### src/rtl/bcd_scan_display_if.sv
// Handshake and display bus for bcd_scan_display.
//   value/load : binary value and its conversion request (driven by the master)
//   busy       : conversion in progress
//   seg        : shared segment bus {g,f,e,d,c,b,a}, active low
//   an         : digit anodes, active low, one-hot
//   dp         : decimal point, active low (always off)
interface bcd_scan_display_if #(
  parameter int WIDTH  = 14,
  parameter int DIGITS = 4
);
  logic [WIDTH-1:0]  value;
  logic              load;
  logic              busy;
  logic [6:0]        seg;
  logic [DIGITS-1:0] an;
  logic              dp;

  modport master (output value, load, input busy, seg, an, dp);
  modport slave  (input value, load, output busy, seg, an, dp);
endinterface

### src/rtl/bcd_scan_display.sv
// Binary to multiplexed seven-segment display driver.
// A load captures a binary value, which a double-dabble engine turns into BCD
// at one bit per cycle while busy is high. The finished result goes into a
// display register in a single update. A scanner then shows that register one
// digit per REFRESH_DIV cycles on a common-anode display.
// Ports:
//   clk   : system clock, rising edge
//   reset : synchronous, active high
//   bus   : slave side of bcd_scan_display_if (value/load in; busy/seg/an/dp out)
module bcd_scan_display #(
  parameter int WIDTH       = 14,
  parameter int DIGITS      = 4,
  parameter int REFRESH_DIV = 100000,
  parameter int BLANK_LZ    = 1
) (
  input logic               clk,
  input logic               reset,
  bcd_scan_display_if.slave bus
);
  localparam int          BCD_W = 4 * DIGITS;
  localparam int          CNT_W = $clog2(WIDTH + 1);
  localparam int          IDX_W = (DIGITS > 1) ? $clog2(DIGITS) : 1;
  localparam int          PRE_W = $clog2(REFRESH_DIV);
  localparam int unsigned LIMIT = 10 ** DIGITS;

  localparam logic [6:0] SEG_BLANK = 7'b1111111;
  localparam logic [6:0] SEG_DASH  = 7'b0111111;

  typedef enum logic {IDLE, SHIFT} state_t;

  function automatic logic [6:0] seg7(input logic [3:0] n);
    case (n)
      4'd0:    seg7 = 7'b1000000;
      4'd1:    seg7 = 7'b1111001;
      4'd2:    seg7 = 7'b0100100;
      4'd3:    seg7 = 7'b0110000;
      4'd4:    seg7 = 7'b0011001;
      4'd5:    seg7 = 7'b0010010;
      4'd6:    seg7 = 7'b0000010;
      4'd7:    seg7 = 7'b1111000;
      4'd8:    seg7 = 7'b0000000;
      4'd9:    seg7 = 7'b0010000;
      default: seg7 = SEG_BLANK;
    endcase
  endfunction

  // ---------------- converter FSM ----------------
  state_t           state, state_nx;
  logic             capture, step, done, busy, last_iter;
  logic [CNT_W-1:0] cnt;

  assign last_iter = (cnt == CNT_W'(WIDTH - 1));

  always_ff @(posedge clk) begin
    if (reset) state <= IDLE;
    else       state <= state_nx;
  end

  always_comb begin
    state_nx = state;
    case (state)
      IDLE:    if (bus.load) state_nx = SHIFT;
      SHIFT:   if (last_iter) state_nx = IDLE;
      default: state_nx = IDLE;
    endcase
  end

  always_comb begin
    capture = 1'b0;
    step    = 1'b0;
    done    = 1'b0;
    busy    = 1'b0;
    case (state)
      IDLE:    capture = bus.load;
      SHIFT: begin
        busy = 1'b1;
        step = 1'b1;
        done = last_iter;
      end
      default: ;
    endcase
  end

  // ---------------- double-dabble datapath ----------------
  logic [WIDTH-1:0]       bin_sr;
  logic [DIGITS-1:0][3:0] bcd, bcd_adj, disp;
  logic [BCD_W-1:0]       bcd_flat, bcd_sh;
  logic                   ovf, disp_ovf;

  for (genvar d = 0; d < DIGITS; d++) begin : g_adj
    assign bcd_adj[d] = (bcd[d] >= 4'd5) ? bcd[d] + 4'd3 : bcd[d];
  end

  assign bcd_flat = bcd_adj;
  assign bcd_sh   = {bcd_flat[BCD_W-2:0], bin_sr[WIDTH-1]};

  always_ff @(posedge clk) begin
    if (reset) begin
      bin_sr   <= '0;
      bcd      <= '0;
      cnt      <= '0;
      ovf      <= 1'b0;
      disp     <= '0;
      disp_ovf <= 1'b0;
    end else if (capture) begin
      bin_sr <= bus.value;
      bcd    <= '0;
      cnt    <= '0;
      ovf    <= (32'(bus.value) >= LIMIT);
    end else if (step) begin
      bin_sr <= bin_sr << 1;
      bcd    <= bcd_sh;
      cnt    <= cnt + CNT_W'(1);
      // Result and its overflow flag reach the display together so the
      // scanner never sees a half-finished conversion.
      if (done) begin
        disp     <= bcd_sh;
        disp_ovf <= ovf;
      end
    end
  end

  // ---------------- digit decode with leading-zero blanking ----------------
  logic [DIGITS-1:0]      hi_zero;  // digit d and everything above it are zero
  logic [DIGITS-1:0][6:0] seg_dig;
  logic                   run;

  always_comb begin
    hi_zero = '0;
    run     = 1'b1;
    for (int d = DIGITS - 1; d >= 0; d--) begin
      run        = run & (disp[d] == 4'd0);
      hi_zero[d] = run;
    end
  end

  for (genvar d = 0; d < DIGITS; d++) begin : g_dec
    logic blank;
    assign blank      = (BLANK_LZ != 0) && (d != 0) && hi_zero[d];
    assign seg_dig[d] = disp_ovf ? SEG_DASH :
                        blank    ? SEG_BLANK : seg7(disp[d]);
  end

  // ---------------- scanner ----------------
  logic [PRE_W-1:0]  presc;
  logic [IDX_W-1:0]  idx;
  logic              wrap, slot_adv;
  logic [6:0]        seg_r;
  logic [DIGITS-1:0] an_r;

  assign wrap = (presc == PRE_W'(REFRESH_DIV - 1));

  always_ff @(posedge clk) begin
    if (reset) begin
      presc    <= '0;
      idx      <= '0;
      slot_adv <= 1'b0;
    end else begin
      presc    <= wrap ? '0 : presc + PRE_W'(1);
      slot_adv <= wrap;
      if (wrap) idx <= (idx == IDX_W'(DIGITS - 1)) ? '0 : idx + IDX_W'(1);
    end
  end

  // Outputs reload only on the cycle after the index moves, so seg and an
  // always switch together at slot boundaries.
  always_ff @(posedge clk) begin
    if (reset) begin
      seg_r <= 7'b1000000;
      an_r  <= ~DIGITS'(1);
    end else if (slot_adv) begin
      seg_r <= seg_dig[idx];
      an_r  <= ~(DIGITS'(1) << idx);
    end
  end

  assign bus.busy = busy;
  assign bus.seg  = seg_r;
  assign bus.an   = an_r;
  assign bus.dp   = 1'b1;
endmodule
### src/flat_wrapper.sv
// flat-port wrapper written by rule: the top's interface ports become plain ports
module bcd_scan_display_flat 
#(
  parameter int WIDTH       = 14,
  parameter int DIGITS      = 4,
  parameter int REFRESH_DIV = 100000,
  parameter int BLANK_LZ    = 1
)
  (clk, reset, bus_value, bus_load, bus_busy, bus_seg, bus_an, bus_dp);
  bcd_scan_display_if #(.WIDTH(WIDTH), .DIGITS(DIGITS)) bus_i ();
  input logic clk;
  input logic reset;
  input wire logic [$bits(bus_i.value)-1:0] bus_value;
  input wire logic [$bits(bus_i.load)-1:0] bus_load;
  output wire logic [$bits(bus_i.busy)-1:0] bus_busy;
  output wire logic [$bits(bus_i.seg)-1:0] bus_seg;
  output wire logic [$bits(bus_i.an)-1:0] bus_an;
  output wire logic [$bits(bus_i.dp)-1:0] bus_dp;
  assign bus_i.value = bus_value;
  assign bus_i.load = bus_load;
  assign bus_busy = bus_i.busy;
  assign bus_seg = bus_i.seg;
  assign bus_an = bus_i.an;
  assign bus_dp = bus_i.dp;
  bcd_scan_display #(.WIDTH(WIDTH), .DIGITS(DIGITS), .REFRESH_DIV(REFRESH_DIV), .BLANK_LZ(BLANK_LZ)) u_core (.clk(clk), .reset(reset), .bus(bus_i));
endmodule
### config.mk
export PLATFORM = asap7
export DESIGN_NAME = bcd_scan_display_flat
export DESIGN_NICKNAME = d
export VERILOG_FILES = /design/src/rtl/bcd_scan_display_if.sv /design/src/rtl/bcd_scan_display.sv /design/src/flat_wrapper.sv
export SDC_FILE = /design/constraint.sdc
export NUM_CORES = 1
export LEC_CHECK = 0
export ABC_AREA = 1
export BUFFER_PORTS_ARGS = -buffer_cell BUFx2_ASAP7_75t_R
export CORE_UTILIZATION = 35
export CORNER = TC
export DETAILED_ROUTE_END_ITERATION = 6
export GPL_TIMING_DRIVEN = 0
export PLACE_DENSITY = 0.53
export SYNTH_ARGS = -nofsm -noshare
export SYNTH_HDL_FRONTEND = slang
export SYNTH_SLANG_ARGS = --single-unit
export TNS_END_PERCENT = 5
### constraint.sdc
# times in ps, capacitances in fF
create_clock -name clk -period 365 [get_ports clk]
set_input_delay 18.25 -clock clk [delete_from_list [all_inputs] [get_ports clk]]
set_output_delay 18.25 -clock clk [all_outputs]
set_load 10 [all_outputs]
### asap7_excerpts/config.mk
# Some lines of asap7/config.mk
# The design's config.mk overrides what is set with ?=.
export DONT_USE_CELLS          = *x1p*_ASAP7* *xp*_ASAP7*
export DONT_USE_CELLS          += SDF* ICG*
export MIN_ROUTING_LAYER       ?= M2
export MIN_CLK_ROUTING_LAYER   ?= M4
export MAX_ROUTING_LAYER       ?= M7
### asap7_excerpts/tech.lef
# Some lines of asap7/lef/asap7_tech_1x_201209.lef
LAYER M1
  TYPE ROUTING ;
  DIRECTION VERTICAL ;
  PITCH 0.036 ;
  WIDTH 0.018 ;
END M1
LAYER M2
  TYPE ROUTING ;
  DIRECTION HORIZONTAL ;
  WIDTH 0.018 ;
  PITCH 0.045 0.036 ;
END M2
LAYER M3
  TYPE ROUTING ;
  DIRECTION VERTICAL ;
  PITCH 0.036 ;
  WIDTH 0.018 ;
END M3
LAYER M4
  TYPE ROUTING ;
  DIRECTION HORIZONTAL ;
  PITCH 0.048 ;
  WIDTH 0.024 ;
END M4
LAYER M5
  TYPE ROUTING ;
  DIRECTION VERTICAL ;
  PITCH 0.048 ;
  WIDTH 0.024 ;
END M5
LAYER M6
  TYPE ROUTING ;
  DIRECTION HORIZONTAL ;
  PITCH 0.064 ;
  WIDTH 0.032 ;
END M6
LAYER M7
  TYPE ROUTING ;
  DIRECTION VERTICAL ;
  PITCH 0.064 ;
  WIDTH 0.032 ;
  TYPE ROUTING ;
  DIRECTION VERTICAL ;
END M7
# Some lines of asap7/lef/asap7sc7p5t_28_R_1x_220121a.lef
SITE asap7sc7p5t
  CLASS CORE ;
  SIZE 0.054 BY 0.270 ;
END asap7sc7p5t
### asap7_excerpts/setRC.tcl
# Some lines of asap7/setRC.tcl
# Resistance in kohm and capacitance in fF, per um of wire. Final timing uses extracted values instead.
set_layer_rc -layer M2 -resistance 4.62311E-02 -capacitance 1.84542E-01
set_layer_rc -layer M3 -resistance 3.63251E-02 -capacitance 1.53955E-01
set_layer_rc -layer M4 -resistance 2.03083E-02 -capacitance 1.89434E-01
set_layer_rc -layer M5 -resistance 1.93005E-02 -capacitance 1.71593E-01
set_layer_rc -layer M6 -resistance 1.18619E-02 -capacitance 1.76146E-01
set_layer_rc -layer M7 -resistance 1.25311E-02 -capacitance 1.47030E-01
set_wire_rc -signal -resistance 3.23151E-02 -capacitance 1.73323E-01
set_wire_rc -clock -resistance 5.13971E-02 -capacitance 1.44549E-01
### asap7_excerpts/cells.lib
/* An excerpt, not the whole library; the values are those that the flow read. Cells: for some kinds
   of gate, the type with the most total area after synthesis of the first run. Some cells of the
   worst setup path after layout of the first run are included. Delay tables are given for some arcs
   of that path, cut to the rows and columns near its slews and loads. The other tables are samples,
   cut to their first index points. Units and nominal conditions, the same in each file, are given
   once. Everything else is left out. */
/* asap7/lib/NLDM/asap7sc7p5t_AO_RVT_TT_nldm_211120.lib.gz */
library (asap7sc7p5t_AO_RVT_TT_nldm_211120) {
  delay_model : table_lookup;
  capacitive_load_unit (1,ff);
  leakage_power_unit : "1pW";
  time_unit : "1ps";
  voltage_unit : "1V";
  nom_temperature : 25;
  nom_voltage : 0.7;
  operating_conditions (PVT_0P7V_25C) {
    process : 1;
    temperature : 25;
    voltage : 0.7;
  }
  power_lut_template (power_template_7x7_x1) {
    variable_1 : input_transition_time;
    variable_2 : total_output_net_capacitance;
  }
  cell (AOI21x1_ASAP7_75t_R) {
    area : 0.11664;
    leakage_power () {
      value : 126.959;
    }
    pin (Y) {
      direction : output;
      function : "(!A1 * !B) + (!A2 * !B)";
      internal_power () {
        related_pin : "B";
        when : "(!A1 * !A2)";
        rise_power (power_template_7x7_x1) {
          index_1 ("5, 10, 20");
          index_2 ("0.36, 0.72, 1.44");
          values ( \
            "0.253657, 0.257604, 0.26242", \
            "0.247912, 0.252821, 0.257262", \
            "0.24765, 0.247589, 0.24913" \
          );
        }
      }
    }
    pin (A1) {
      direction : input;
      capacitance : 1.11252;
    }
    pin (A2) {
      direction : input;
      capacitance : 0.963289;
    }
    pin (B) {
      direction : input;
      capacitance : 1.13437;
    }
  }
}
/* asap7/lib/NLDM/asap7sc7p5t_INVBUF_RVT_TT_nldm_220122.lib.gz */
library (asap7sc7p5t_INVBUF_RVT_TT_nldm_211120) {
  lu_table_template (delay_template_7x7_x1) {
    variable_1 : input_net_transition;
    variable_2 : total_output_net_capacitance;
  }
  cell (BUFx2_ASAP7_75t_R) {
    area : 0.0729;
    pin (Y) {
      direction : output;
      function : "A";
      timing () {
        related_pin : "A";
        timing_sense : positive_unate;
        timing_type : combinational;
        cell_rise (delay_template_7x7_x1) {
          index_1 ("5, 10, 20, 40, 80, 160");
          index_2 ("5.76, 11.52, 23.04");
          values ( \
            "26.5415, 38.1179, 60.9729", \
            "28.3809, 39.8884, 62.7182", \
            "31.5351, 43.0399, 65.9169", \
            "37.1229, 48.6769, 71.4952", \
            "44.615, 56.2311, 79.1033", \
            "54.6971, 66.3408, 89.2373" \
          );
        }
      }
    }
    pin (A) {
      direction : input;
      capacitance : 0.534279;
    }
  }
  cell (BUFx6f_ASAP7_75t_R) {
    area : 0.1458;
    pin (Y) {
      direction : output;
      function : "A";
      timing () {
        related_pin : "A";
        timing_sense : positive_unate;
        timing_type : combinational;
        cell_fall (delay_template_7x7_x1) {
          index_1 ("10, 20, 40");
          index_2 ("5.76, 11.52");
          values ( \
            "19.9362, 23.7036", \
            "23.4789, 27.2467", \
            "29.6023, 33.501" \
          );
        }
      }
    }
    pin (A) {
      direction : input;
      capacitance : 1.20287;
    }
  }
  cell (INVx1_ASAP7_75t_R) {
    area : 0.04374;
    leakage_power () {
      value : 51.1588;
    }
    pin (Y) {
      direction : output;
      function : "!A";
      timing () {
        related_pin : "A";
        timing_sense : negative_unate;
        timing_type : combinational;
        cell_rise (delay_template_7x7_x1) {
          index_1 ("10, 20, 40");
          index_2 ("0.72, 1.44");
          values ( \
            "8.69936, 11.6159", \
            "11.5932, 15.2686", \
            "15.6899, 20.6986" \
          );
        }
      }
    }
    pin (A) {
      direction : input;
      capacitance : 0.619928;
    }
  }
}
/* asap7/lib/NLDM/asap7sc7p5t_OA_RVT_TT_nldm_211120.lib.gz */
library (asap7sc7p5t_OA_RVT_TT_nldm_211120) {
  cell (OAI21x1_ASAP7_75t_R) {
    area : 0.11664;
    leakage_power () {
      value : 140.085;
    }
    pin (Y) {
      direction : output;
      function : "(!A1 * !A2) + (!B)";
    }
    pin (A1) {
      direction : input;
      capacitance : 1.1124;
    }
    pin (A2) {
      direction : input;
      capacitance : 0.952497;
    }
    pin (B) {
      direction : input;
      capacitance : 1.25069;
    }
  }
}
/* asap7/lib/NLDM/asap7sc7p5t_SEQ_RVT_TT_nldm_220123.lib */
library (asap7sc7p5t_SEQ_RVT_TT_nldm_220123) {
  lu_table_template (delay_template_7x7) {
    variable_1 : input_net_transition;
    variable_2 : total_output_net_capacitance;
  }
  power_lut_template (passive_power_template_7x1) {
    variable_1 : input_transition_time;
  }
  cell (DFFHQNx1_ASAP7_75t_R) {
    area : 0.2916;
    leakage_power () {
      value : 229.737;
    }
    pin (QN) {
      direction : output;
      function : "IQN";
      timing () {
        related_pin : "CLK";
        timing_sense : non_unate;
        timing_type : rising_edge;
        cell_fall (delay_template_7x7) {
          index_1 ("20, 40, 80");
          index_2 ("2.88, 5.76, 11.52");
          values ( \
            "63.9543, 76.3841, 97.0178", \
            "69.5821, 82.014, 102.663", \
            "77.3232, 89.7627, 110.403" \
          );
        }
      }
    }
    pin (CLK) {
      direction : input;
      capacitance : 0.474736;
      internal_power () {
        when : "(!D * !QN)";
        fall_power (passive_power_template_7x1) {
          index_1 ("5, 10, 20");
          values ( \
            "0.573837, 0.570405, 0.564506" \
          );
        }
      }
    }
    pin (D) {
      direction : input;
      capacitance : 0.558822;
    }
    ff (IQN,IQNN) {
      clocked_on : "CLK";
      next_state : "!D";
    }
  }
}
Cells and area after synthesis of the first run, for the excerpt's cell types.
Instances and area: DFFHQNx1 (number 112, area of all instances 32.659 µm²); AOI21x1 (number 49, area of all instances 5.715 µm²); OAI21x1 (number 44, area of all instances 5.132 µm²); INVx1 (number 103, area of all instances 4.505 µm²); BUFx2 (number 17, area of all instances 1.239 µm²); BUFx6f (number 2, area of all instances 0.292 µm²); types not in the excerpt (32) (number 336, area of all instances 34.832 µm²); all cells (number 663, area of all instances 84.374 µm²).

Cell delays on the worst setup path of the routed design of the first run. With extracted wires. A load is pins plus wire; the timer also models wire resistance, so a delay can differ from the table's value at that load.

Path type: reg2out. Clock arrival at the launching flip-flop: 68.0 ps.

Arc by arc: DFFHQNx1 (arc CLK->QN, transitions rise->fall, wire delay to the input 0.0 ps, input transition 32.6 ps, fanout 2, load 3.40 fF, cell delay 69.6 ps); BUFx6f (arc A->Y, transitions fall->fall, wire delay to the input 0.2 ps, input transition 39.2 ps, fanout 10, load 9.38 fF, cell delay 31.5 ps); INVx1 (arc A->Y, transitions fall->rise, wire delay to the input 0.8 ps, input transition 17.2 ps, fanout 2, load 1.16 fF, cell delay 12.9 ps); BUFx2 (arc A->Y, transitions rise->rise, wire delay to the input 0.1 ps, input transition 15.0 ps, fanout 10, load 7.38 fF, cell delay 32.6 ps); BUFx2 (arc A->Y, transitions rise->rise, wire delay to the input 0.7 ps, input transition 37.9 ps, fanout 10, load 10.46 fF, cell delay 45.1 ps); BUFx2 (arc A->Y, transitions rise->rise, wire delay to the input 0.6 ps, input transition 52.6 ps, fanout 1, load 10.43 fF, cell delay 48.0 ps).

Arrival: 311.5 ps. Data required time: 346.8 ps. Slack: 35.3 ps.

==> results of run 1 <==
[layout make-up]
type | count | area share, %
multi-input cells | 410 | 47.1
flip-flops and latches | 112 | 35.0
inverters | 115 | 5.64
repair buffers | 51 | 3.98
well taps | 114 | 3.56
plain buffers | 25 | 2.61
clock buffers | 11 | 1.53
clock inverters | 5 | 0.484
tie cells | 1 | 0.0469
[worst reg2reg max path, stage by stage, from the launching register on]
cell and delay [ps]:
DFFHQNx1_ASAP7_75t_R 70, BUFx6f_ASAP7_75t_R 32, NOR3x2_ASAP7_75t_R 17, NAND2x2_ASAP7_75t_R 19, BUFx6f_ASAP7_75t_R 30, BUFx12f_ASAP7_75t_R 24, OAI21x1_ASAP7_75t_R 44, NAND2x2_ASAP7_75t_R 26
INVx3_ASAP7_75t_R 16, NOR2x1_ASAP7_75t_R 14, OAI21x1_ASAP7_75t_R 14
[through the flow]
stage	power, uW	setup WS (ps)
2_1_floorplan	439	71.0
3_3_place_gp	450	50.2
3_5_place_dp	451	47.8
4_1_cts	651	29.9
5_1_grt	663	19.2
6_report	645	35.3
[placed cells by master (no fill, tap or decap), drive strengths merged, types with 2 or more instances in the layout]
master	n
AND2	26
AND3	24
AND4	7
AND5	2
AO21	57
AO22	13
AOI21	49
AOI22	5
BUF	87
DFFHQN	112
INV	120
NAND2	47
NAND3	4
NOR2	49
NOR3	7
OA21	33
OA211	5
OAI21	44
OR3	10
OR4	2
XNOR2	2
XOR2	21
[routing by layer]
metal | vias to the layer above | share of wire (%)
M4 | 25 | 4.2
M3 | 140 | 49
M7 | - | 0
M2 | 2870 | 45
M1 | 2273 | -
M6 | 0 | 0
M5 | 0 | 1.9
[report_power, final]
group,internal (uW),switching [uW],total [uW]
Clock,82.3,124,206
Sequential,369,5.66,375
Combinational,29.7,34.1,63.8
[cell families after synthesis]
logic type | share of synthesized area, %
compound gates | 26.7
simple gates | 21.0
buf+inv | 9.12
xor+xnor | 4.41
other cells | 0.0518
flops | 38.7
[repair_timing]
item,in CTS,in global routing
hold buffers,22,1
gates resized for setup,0,0
endpoints found under the setup margin,0,0
endpoints found under the hold margin,19,1
[path summary, 6_finish.rpt]
path	endpoint	slack, ps	depth (start not counted)
max	bus_busy	35	5
min	u_core.disp[3]	6	4
max reg2reg	register	46	10
min reg2reg	u_core.presc[0]	63	1
==> flow_summary.html, run 1 <==
<table>
<tr><th>Metric</th><th>Value</th></tr>
<tr><th colspan="2">Global route</th></tr>
<tr><td>M2 GRT Util</td><td>14.1%</td></tr>
<tr><td>Largest net degree at the start of global routing</td><td>19</td></tr>
<tr><td>Layer with the highest usage</td><td>M2</td></tr>
<tr><td>Combined global-route utilization of all metal layers</td><td>6.04%</td></tr>
<tr><td>Vias in the first global route</td><td>5180</td></tr>
<tr><td>M4 Use GR</td><td>1.55%</td></tr>
<tr><td>First-pass GRT wire length</td><td>2.43 mm</td></tr>
<tr><td>M3 routing resource usage after global routing</td><td>12.4%</td></tr>
<tr><td>Total gr overflow</td><td>0</td></tr>
<tr><th colspan="2">Logic synthesis</th></tr>
<tr><td>Syn Nets</td><td>680</td></tr>
<tr><td>Number of synthesis warnings</td><td>1</td></tr>
<tr><td>Unique masters post-synth</td><td>38</td></tr>
<tr><td>Cell count after synthesis</td><td>663</td></tr>
<tr><td>Post-Syn Area per Cell</td><td>0.127 sq um</td></tr>
<tr><td>Most frequent cells after synthesis</td><td>112 x DFFHQNx1_ASAP7_75t_R, 103 x INVx1_ASAP7_75t_R, 53 x AO21x1_ASAP7_75t_R</td></tr>
<tr><td>Dominant synthesized flop cell</td><td>DFFHQNx1_ASAP7_75t_R</td></tr>
<tr><td>Most used standard cell by instance count after synthesis</td><td>DFFHQNx1_ASAP7_75t_R</td></tr>
<tr><td>Cell type with the highest aggregate area in the netlist</td><td>DFFHQNx1_ASAP7_75t_R</td></tr>
<tr><td>Seq/Total Area, Yosys</td><td>38.7%</td></tr>
<tr><td>Flip-flop and latch count after synthesis</td><td>112</td></tr>
<tr><td>Async set or reset register ratio after synthesis</td><td>0%</td></tr>
<tr><td>Share of Yosys cell area claimed by the top area cell type</td><td>38.7%</td></tr>
<tr><td>Cell Area, Synth</td><td>84.4 sq um</td></tr>
<tr><td>Cell types occupying the most area after synthesis</td><td>DFFHQNx1_ASAP7_75t_R 39%, AOI21x1_ASAP7_75t_R 6.8%, OAI21x1_ASAP7_75t_R 6.1%, AO21x1_ASAP7_75t_R 5.5%, INVx1_ASAP7_75t_R 5.3%</td></tr>
<tr><th colspan="2">Routing</th></tr>
<tr><td>DR WL/cell</td><td>1.73 microns</td></tr>
<tr><td>Wire length on M4</td><td>62 microns</td></tr>
<tr><td>Number of iterations in the first detailed-routing pass</td><td>3</td></tr>
<tr><td>Routed M2 length</td><td>653 microns</td></tr>
<tr><td>Vias/cell</td><td>6.29</td></tr>
<tr><td>DR iter-0 viols</td><td>51</td></tr>
<tr><td>Routed Antenna Nets</td><td>0</td></tr>
<tr><td># DRC</td><td>0</td></tr>
<tr><td>Total wire length after detailed routing</td><td>1.46 mm</td></tr>
<tr><td>Total length of routed M3 wires</td><td>719 microns</td></tr>
<tr><td>Total number of vias</td><td>5308</td></tr>
<tr><th colspan="2">Setup path</th></tr>
<tr><td>Crit path from</td><td>u_core.state</td></tr>
<tr><td>Critical Path Slowest Stage Cell</td><td>DFFHQNx1_ASAP7_75t_R</td></tr>
<tr><td>Buffer and inverter count on the worst path</td><td>5</td></tr>
<tr><td>CP peak stage delay</td><td>70 ps</td></tr>
<tr><td>Worst setup path class</td><td>reg -&gt; out</td></tr>
<tr><td>Worst setup SP type</td><td>register</td></tr>
<tr><td>Critical path arrival</td><td>311 ps</td></tr>
<tr><td>Critical path endpoint category</td><td>primary output</td></tr>
<tr><td>Largest fanout on the critical path</td><td>10</td></tr>
<tr><td>Kind of cell with the highest combined delay on the critical path</td><td>buffers and inverters</td></tr>
<tr><td>Reg2Reg Launch Point</td><td>u_core.state</td></tr>
<tr><td>Critical path cell sequence</td><td>BUFx6f, INVx1, BUFx2, BUFx2, BUFx2</td></tr>
<tr><td>Most used cell along the critical path</td><td>BUFx2_ASAP7_75t_R</td></tr>
<tr><td>Critical Path RT</td><td>347 ps</td></tr>
<tr><th colspan="2">Clock tree</th></tr>
<tr><td>Clock transition at path regs</td><td>33 ps</td></tr>
<tr><td>Setup fix buffers added after clock tree synthesis</td><td>0</td></tr>
<tr><td>Number of buffers between clock root and the deepest sink</td><td>2</td></tr>
<tr><td>Clk Tree Root Cell</td><td>BUFx4_ASAP7_75t_R</td></tr>
<tr><td>H-Tree Level Count</td><td>3</td></tr>
<tr><td>TritonCTS clock tree</td><td>done</td></tr>
<tr><td>Clock tree sinks</td><td>112</td></tr>
<tr><td>Clock latency reported for the late side of the worst-skew pair</td><td>70 ps</td></tr>
<tr><td>Clock buffer count from CTS</td><td>9</td></tr>
<tr><th colspan="2">Cells and area</th></tr>
<tr><td>Area overhead of the layout relative to synthesis</td><td>10.6%</td></tr>
<tr><td>Count of non-filler cells in the finished layout</td><td>844</td></tr>
<tr><td>Multi-input gate area</td><td>44.0 sq um</td></tr>
<tr><td>Share of cells above drive strength 1</td><td>29.0%</td></tr>
<tr><td>Ant. Diodes</td><td>0</td></tr>
<tr><td>Layout Nets</td><td>742</td></tr>
<tr><td>Final design utilization</td><td>39.1%</td></tr>
<tr><td>Storage element area</td><td>32.7 sq um</td></tr>
<tr><td>Summed area of non-filler cells in the final layout</td><td>93.3 sq um</td></tr>
<tr><td>Number of filler instances in the final layout</td><td>1168</td></tr>
<tr><th colspan="2">Run</th></tr>
<tr><td>Max-cap violations</td><td>0</td></tr>
<tr><th colspan="2">Placement</th></tr>
<tr><td>PortBufs</td><td>28</td></tr>
<tr><td>Number of instances in the placed design</td><td>805</td></tr>
<tr><td>Instance area after placement</td><td>89.7 sq um</td></tr>
<tr><td>Final GP Congestion</td><td>0.528</td></tr>
<tr><td>Detailed Place HPWL</td><td>1.17 mm</td></tr>
<tr><th colspan="2">Floorplan</th></tr>
<tr><td>Die Span Y</td><td>17.5 microns</td></tr>
<tr><td>Starting density of the core</td><td>35.4%</td></tr>
<tr><td>Number of placed I/O pins</td><td>30</td></tr>
<tr><td>Total core area</td><td>239 sq um</td></tr>
<tr><td>Area of the die</td><td>307 sq um</td></tr>
<tr><td>Row Count</td><td>57</td></tr>
<tr><td>Die X-Extent</td><td>17.5 microns</td></tr>
<tr><th colspan="2">STA</th></tr>
<tr><td>Part of the cycle the worst path needs</td><td>90.3%</td></tr>
<tr><td>Post-layout minimum cycle time</td><td>330 ps</td></tr>
<tr><td>Max-slew headroom</td><td>73.9%</td></tr>
<tr><td>Maximum operating frequency</td><td>3030 MHz</td></tr>
<tr><td>Slew @ Worst Pin</td><td>83.5 ps</td></tr>
<tr><td>Clk_skew</td><td>6.75 ps</td></tr>
<tr><td>Hold Slack</td><td>5.94 ps</td></tr>
<tr><td>Total negative slack</td><td>0 ps</td></tr>
<tr><td>RSZ-0062 raised after global routing</td><td>no</td></tr>
<tr><td>Setup violators final</td><td>0</td></tr>
<tr><td>Total count of max-transition violations in the final report</td><td>0</td></tr>
<tr><td>Hold Vio Cnt, Final</td><td>0</td></tr>
<tr><th colspan="2">Hold path</th></tr>
<tr><td>Start point of the worst hold path</td><td>reset</td></tr>
<tr><td>Class of the tightest hold or removal check</td><td>in -&gt; reg</td></tr>
<tr><th colspan="2">Power</th></tr>
<tr><td>Worst VDD drop</td><td>2.17 mV</td></tr>
<tr><td>Total power density per cell area</td><td>6910 nW/um^2</td></tr>
<tr><td>Total leakage power</td><td>0.0896 uW</td></tr>
<tr><th colspan="2">Outcome</th></tr>
<tr><td>Status</td><td>complete, no violations</td></tr>
</table>
Power figures use the tool's default switching activity.
==> inputs of run 2 (changes only) <==
--- a/config.mk
+++ b/config.mk
@@ -7,11 +7,12 @@
 export LEC_CHECK = 0
 export ABC_AREA = 1
 export BUFFER_PORTS_ARGS = -buffer_cell BUFx2_ASAP7_75t_R
-export CORE_UTILIZATION = 35
+export CORE_UTILIZATION = 61
 export CORNER = TC
 export DETAILED_ROUTE_END_ITERATION = 6
 export GPL_TIMING_DRIVEN = 0
-export PLACE_DENSITY = 0.53
+export PLACE_DENSITY = 0.81
+export SKIP_LAST_GASP = 1
 export SYNTH_ARGS = -nofsm -noshare
 export SYNTH_HDL_FRONTEND = slang
 export SYNTH_SLANG_ARGS = --single-unit
==> flow_summary.html, run 2 (synthesis gave the netlist of run 1 again) <==
<table>
<tr><th>Metric</th><th>Value</th></tr>
<tr><th colspan="2">Cells and area</th></tr>
<tr><td>Ant. Diodes</td><td>0</td></tr>
<tr><td>Commonest non-fill, non-tap cell in the layout</td><td>DFFHQNx1_ASAP7_75t_R</td></tr>
<tr><td>Layout Nets</td><td>734</td></tr>
<tr><td>Multi-input gate area</td><td>44.0 sq um</td></tr>
<tr><td>Area overhead of the layout relative to synthesis</td><td>8.40%</td></tr>
<tr><td>Final design utilization</td><td>67.2%</td></tr>
<tr><td>Number of filler instances in the final layout</td><td>743</td></tr>
<tr><td>Commonest non-fill, non-tap cells in the layout</td><td>112 x DFFHQNx1_ASAP7_75t_R, 103 x INVx1_ASAP7_75t_R, 63 x BUFx2_ASAP7_75t_R</td></tr>
<tr><td>Share of cells above drive strength 1</td><td>28.2%</td></tr>
<tr><td>Storage element area</td><td>32.7 sq um</td></tr>
<tr><th colspan="2">Power</th></tr>
<tr><td>Total power density per cell area</td><td>6670 nW/um^2</td></tr>
<tr><td>Combinational share of power</td><td>10.2%</td></tr>
<tr><td>Sequential fraction of design power</td><td>61.5%</td></tr>
<tr><td>Share of total power in the clock network</td><td>28.4%</td></tr>
<tr><td>Total leakage power</td><td>0.0883 uW</td></tr>
<tr><td>Net switching share of the total power</td><td>24.8%</td></tr>
<tr><td>Internal power</td><td>459 uW</td></tr>
<tr><td>Reported net switching power</td><td>151 uW</td></tr>
<tr><td>Worst VDD drop</td><td>4.16 mV</td></tr>
<tr><th colspan="2">Routing</th></tr>
<tr><td>Total number of vias</td><td>5289</td></tr>
<tr><td>DR iter-0 viols</td><td>115</td></tr>
<tr><td># DRC</td><td>0</td></tr>
<tr><td>Vias/cell</td><td>6.55</td></tr>
<tr><td>Number of iterations in the first detailed-routing pass</td><td>3</td></tr>
<tr><td>Routed Antenna Nets</td><td>0</td></tr>
<tr><td>Total wire length after detailed routing</td><td>1.32 mm</td></tr>
<tr><td>DR WL/cell</td><td>1.63 microns</td></tr>
<tr><th colspan="2">Clock tree</th></tr>
<tr><td>Clock buffer count from CTS</td><td>9</td></tr>
<tr><td>TritonCTS clock tree</td><td>done</td></tr>
<tr><td>Clock tree sinks</td><td>112</td></tr>
<tr><td>Post-cts sizing count</td><td>0</td></tr>
<tr><td>Setup fix buffers added after clock tree synthesis</td><td>0</td></tr>
<tr><td>Clock latency reported for the late side of the worst-skew pair</td><td>67 ps</td></tr>
<tr><td>Clock transition at path regs</td><td>30 ps</td></tr>
<tr><td>Clk Tree Root Cell</td><td>BUFx4_ASAP7_75t_R</td></tr>
<tr><td>H-Tree Level Count</td><td>3</td></tr>
<tr><td>Number of buffers between clock root and the deepest sink</td><td>2</td></tr>
<tr><th colspan="2">Setup path</th></tr>
<tr><td>Worst setup SP type</td><td>register</td></tr>
<tr><td>Most used cell along the critical path</td><td>BUFx2_ASAP7_75t_R</td></tr>
<tr><td>Critical path endpoint category</td><td>primary output</td></tr>
<tr><td>Critical Path Slowest Stage Cell</td><td>DFFHQNx1_ASAP7_75t_R</td></tr>
<tr><td>Kind of cell with the highest combined delay on the critical path</td><td>buffers and inverters</td></tr>
<tr><td>Largest fanout on the critical path</td><td>10</td></tr>
<tr><td>Critical path arrival</td><td>306 ps</td></tr>
<tr><td>Worst setup path class</td><td>reg -&gt; out</td></tr>
<tr><td>Critical path cell sequence</td><td>BUFx6f, INVx1, BUFx2, BUFx2, BUFx2</td></tr>
<tr><td>Critical Path RT</td><td>347 ps</td></tr>
<tr><td>CP peak stage delay</td><td>69 ps</td></tr>
<tr><td>Buffer and inverter count on the worst path</td><td>5</td></tr>
<tr><th colspan="2">Floorplan</th></tr>
<tr><td>Row Count</td><td>43</td></tr>
<tr><td>Die X-Extent</td><td>13.8 microns</td></tr>
<tr><td>Starting density of the core</td><td>62.0%</td></tr>
<tr><td>Die Span Y</td><td>13.8 microns</td></tr>
<tr><td>Total core area</td><td>136 sq um</td></tr>
<tr><td>Number of placed I/O pins</td><td>30</td></tr>
<tr><td>Area of the die</td><td>189 sq um</td></tr>
<tr><th colspan="2">Placement</th></tr>
<tr><td>Final GP Congestion</td><td>0.547</td></tr>
<tr><td>PortBufs</td><td>28</td></tr>
<tr><td>Pre-CTS worst setup slack</td><td>50.9 ps</td></tr>
<tr><td>Detailed Place HPWL</td><td>1.05 mm</td></tr>
<tr><th colspan="2">Global route</th></tr>
<tr><td>Combined global-route utilization of all metal layers</td><td>8.86%</td></tr>
<tr><td>Largest net degree at the start of global routing</td><td>17</td></tr>
<tr><td>Total gr overflow</td><td>0</td></tr>
<tr><td>Vias in the first global route</td><td>5230</td></tr>
<tr><td>First-pass GRT wire length</td><td>2.25 mm</td></tr>
<tr><th colspan="2">STA</th></tr>
<tr><td>Clk_skew</td><td>5.05 ps</td></tr>
<tr><td>Total negative slack</td><td>0 ps</td></tr>
<tr><td>Slew @ Worst Pin</td><td>82.6 ps</td></tr>
<tr><td>Total count of max-transition violations in the final report</td><td>0</td></tr>
<tr><td>Setup violators final</td><td>0</td></tr>
<tr><td>Hold Vio Cnt, Final</td><td>0</td></tr>
<tr><td>Part of the cycle the worst path needs</td><td>88.9%</td></tr>
<tr><td>Max-slew headroom</td><td>74.2%</td></tr>
<tr><td>PnR worst setup slack</td><td>40.3 ps</td></tr>
<tr><td>RSZ-0062 raised after global routing</td><td>no</td></tr>
<tr><td>Maximum operating frequency</td><td>3080 MHz</td></tr>
<tr><td>Post-layout minimum cycle time</td><td>325 ps</td></tr>
<tr><th colspan="2">Outcome</th></tr>
<tr><td>Status</td><td>complete, no violations</td></tr>
<tr><th colspan="2">Run</th></tr>
<tr><td>Max-cap violations</td><td>0</td></tr>
<tr><th colspan="2">Hold path</th></tr>
<tr><td>Class of the tightest hold or removal check</td><td>in -&gt; reg</td></tr>
</table>
[run 2: changes by cell type in the layout (fill, tap and decap cells not counted), sizes merged]
| cell | delta |
|---|---|
| INV | -3 |
| BUF | -6 |
[run 2: worst paths after layout]
check	start	to	slack, ps	depth (start not counted)
setup / recovery	u_core.state	bus_busy	40	5
hold reg to reg	u_core.presc[0]	u_core.presc[0]	62	1
setup reg to reg	u_core.state	register	47	10
hold / removal	bus_value[0]	u_core.bin_sr[0]	3	4
[run 2: worst register-to-register path, delay by kind of cell, from the launching register on]
kind	cells	stage delay (ps)
DFF	1	69
and+or+nand+nor	4	76
AOI/OAI and AO/OA	2	57
buffers and inverters	4	102
[run 2: final cells by class]
cell class | instances | area share, %
well taps | 86 | 2.74
repair buffers | 43 | 3.43
inverters | 115 | 5.75
flip-flops and latches | 112 | 35.7
clock inverters | 2 | 0.207
tie cells | 1 | 0.0478
clock buffers | 13 | 1.37
multi-input cells | 410 | 48.1
plain buffers | 25 | 2.66
[run 2: repair_timing]
item | in CTS | in global routing
endpoints found under the setup margin | 0 | 0
hold buffers | 11 | 4
hold endpoints to repair | 9 | 4
[run 2: power by group through the flow]
stage / Combinational (uW) / Sequential, uW / Clock (uW)
floorplan: 49.4 / 390 / 0
global placement: 58.2 / 391 / 0
detailed placement: 59.0 / 391 / 0
CTS: 61.1 / 375 / 176
global route: 65.0 / 375 / 186
finish: 61.9 / 375 / 173
[run 2: per-layer routing]
layer  GRT usage, %  vias up  routed length, microns
M7                0        -                       0
M6                0        0                       0
M5             2.72        0                      33
M4             1.74       30                      68
M3             18.7      195                     684
M2             19.8     2809                     528
M1                -     2255                       -
[run 2: stage by stage]
step                instance area (sq um)  total power [uW]  cells  hold slack, ps
floorplan                            84.4               439    663            24.6
global placement                     88.9               449    777            45.4
detailed placement                   88.9               450    777            45.8
CTS                                  91.2               612    803          0.0462
global route                         91.5               626    807          -0.636
finish                               91.5               610    807            2.65
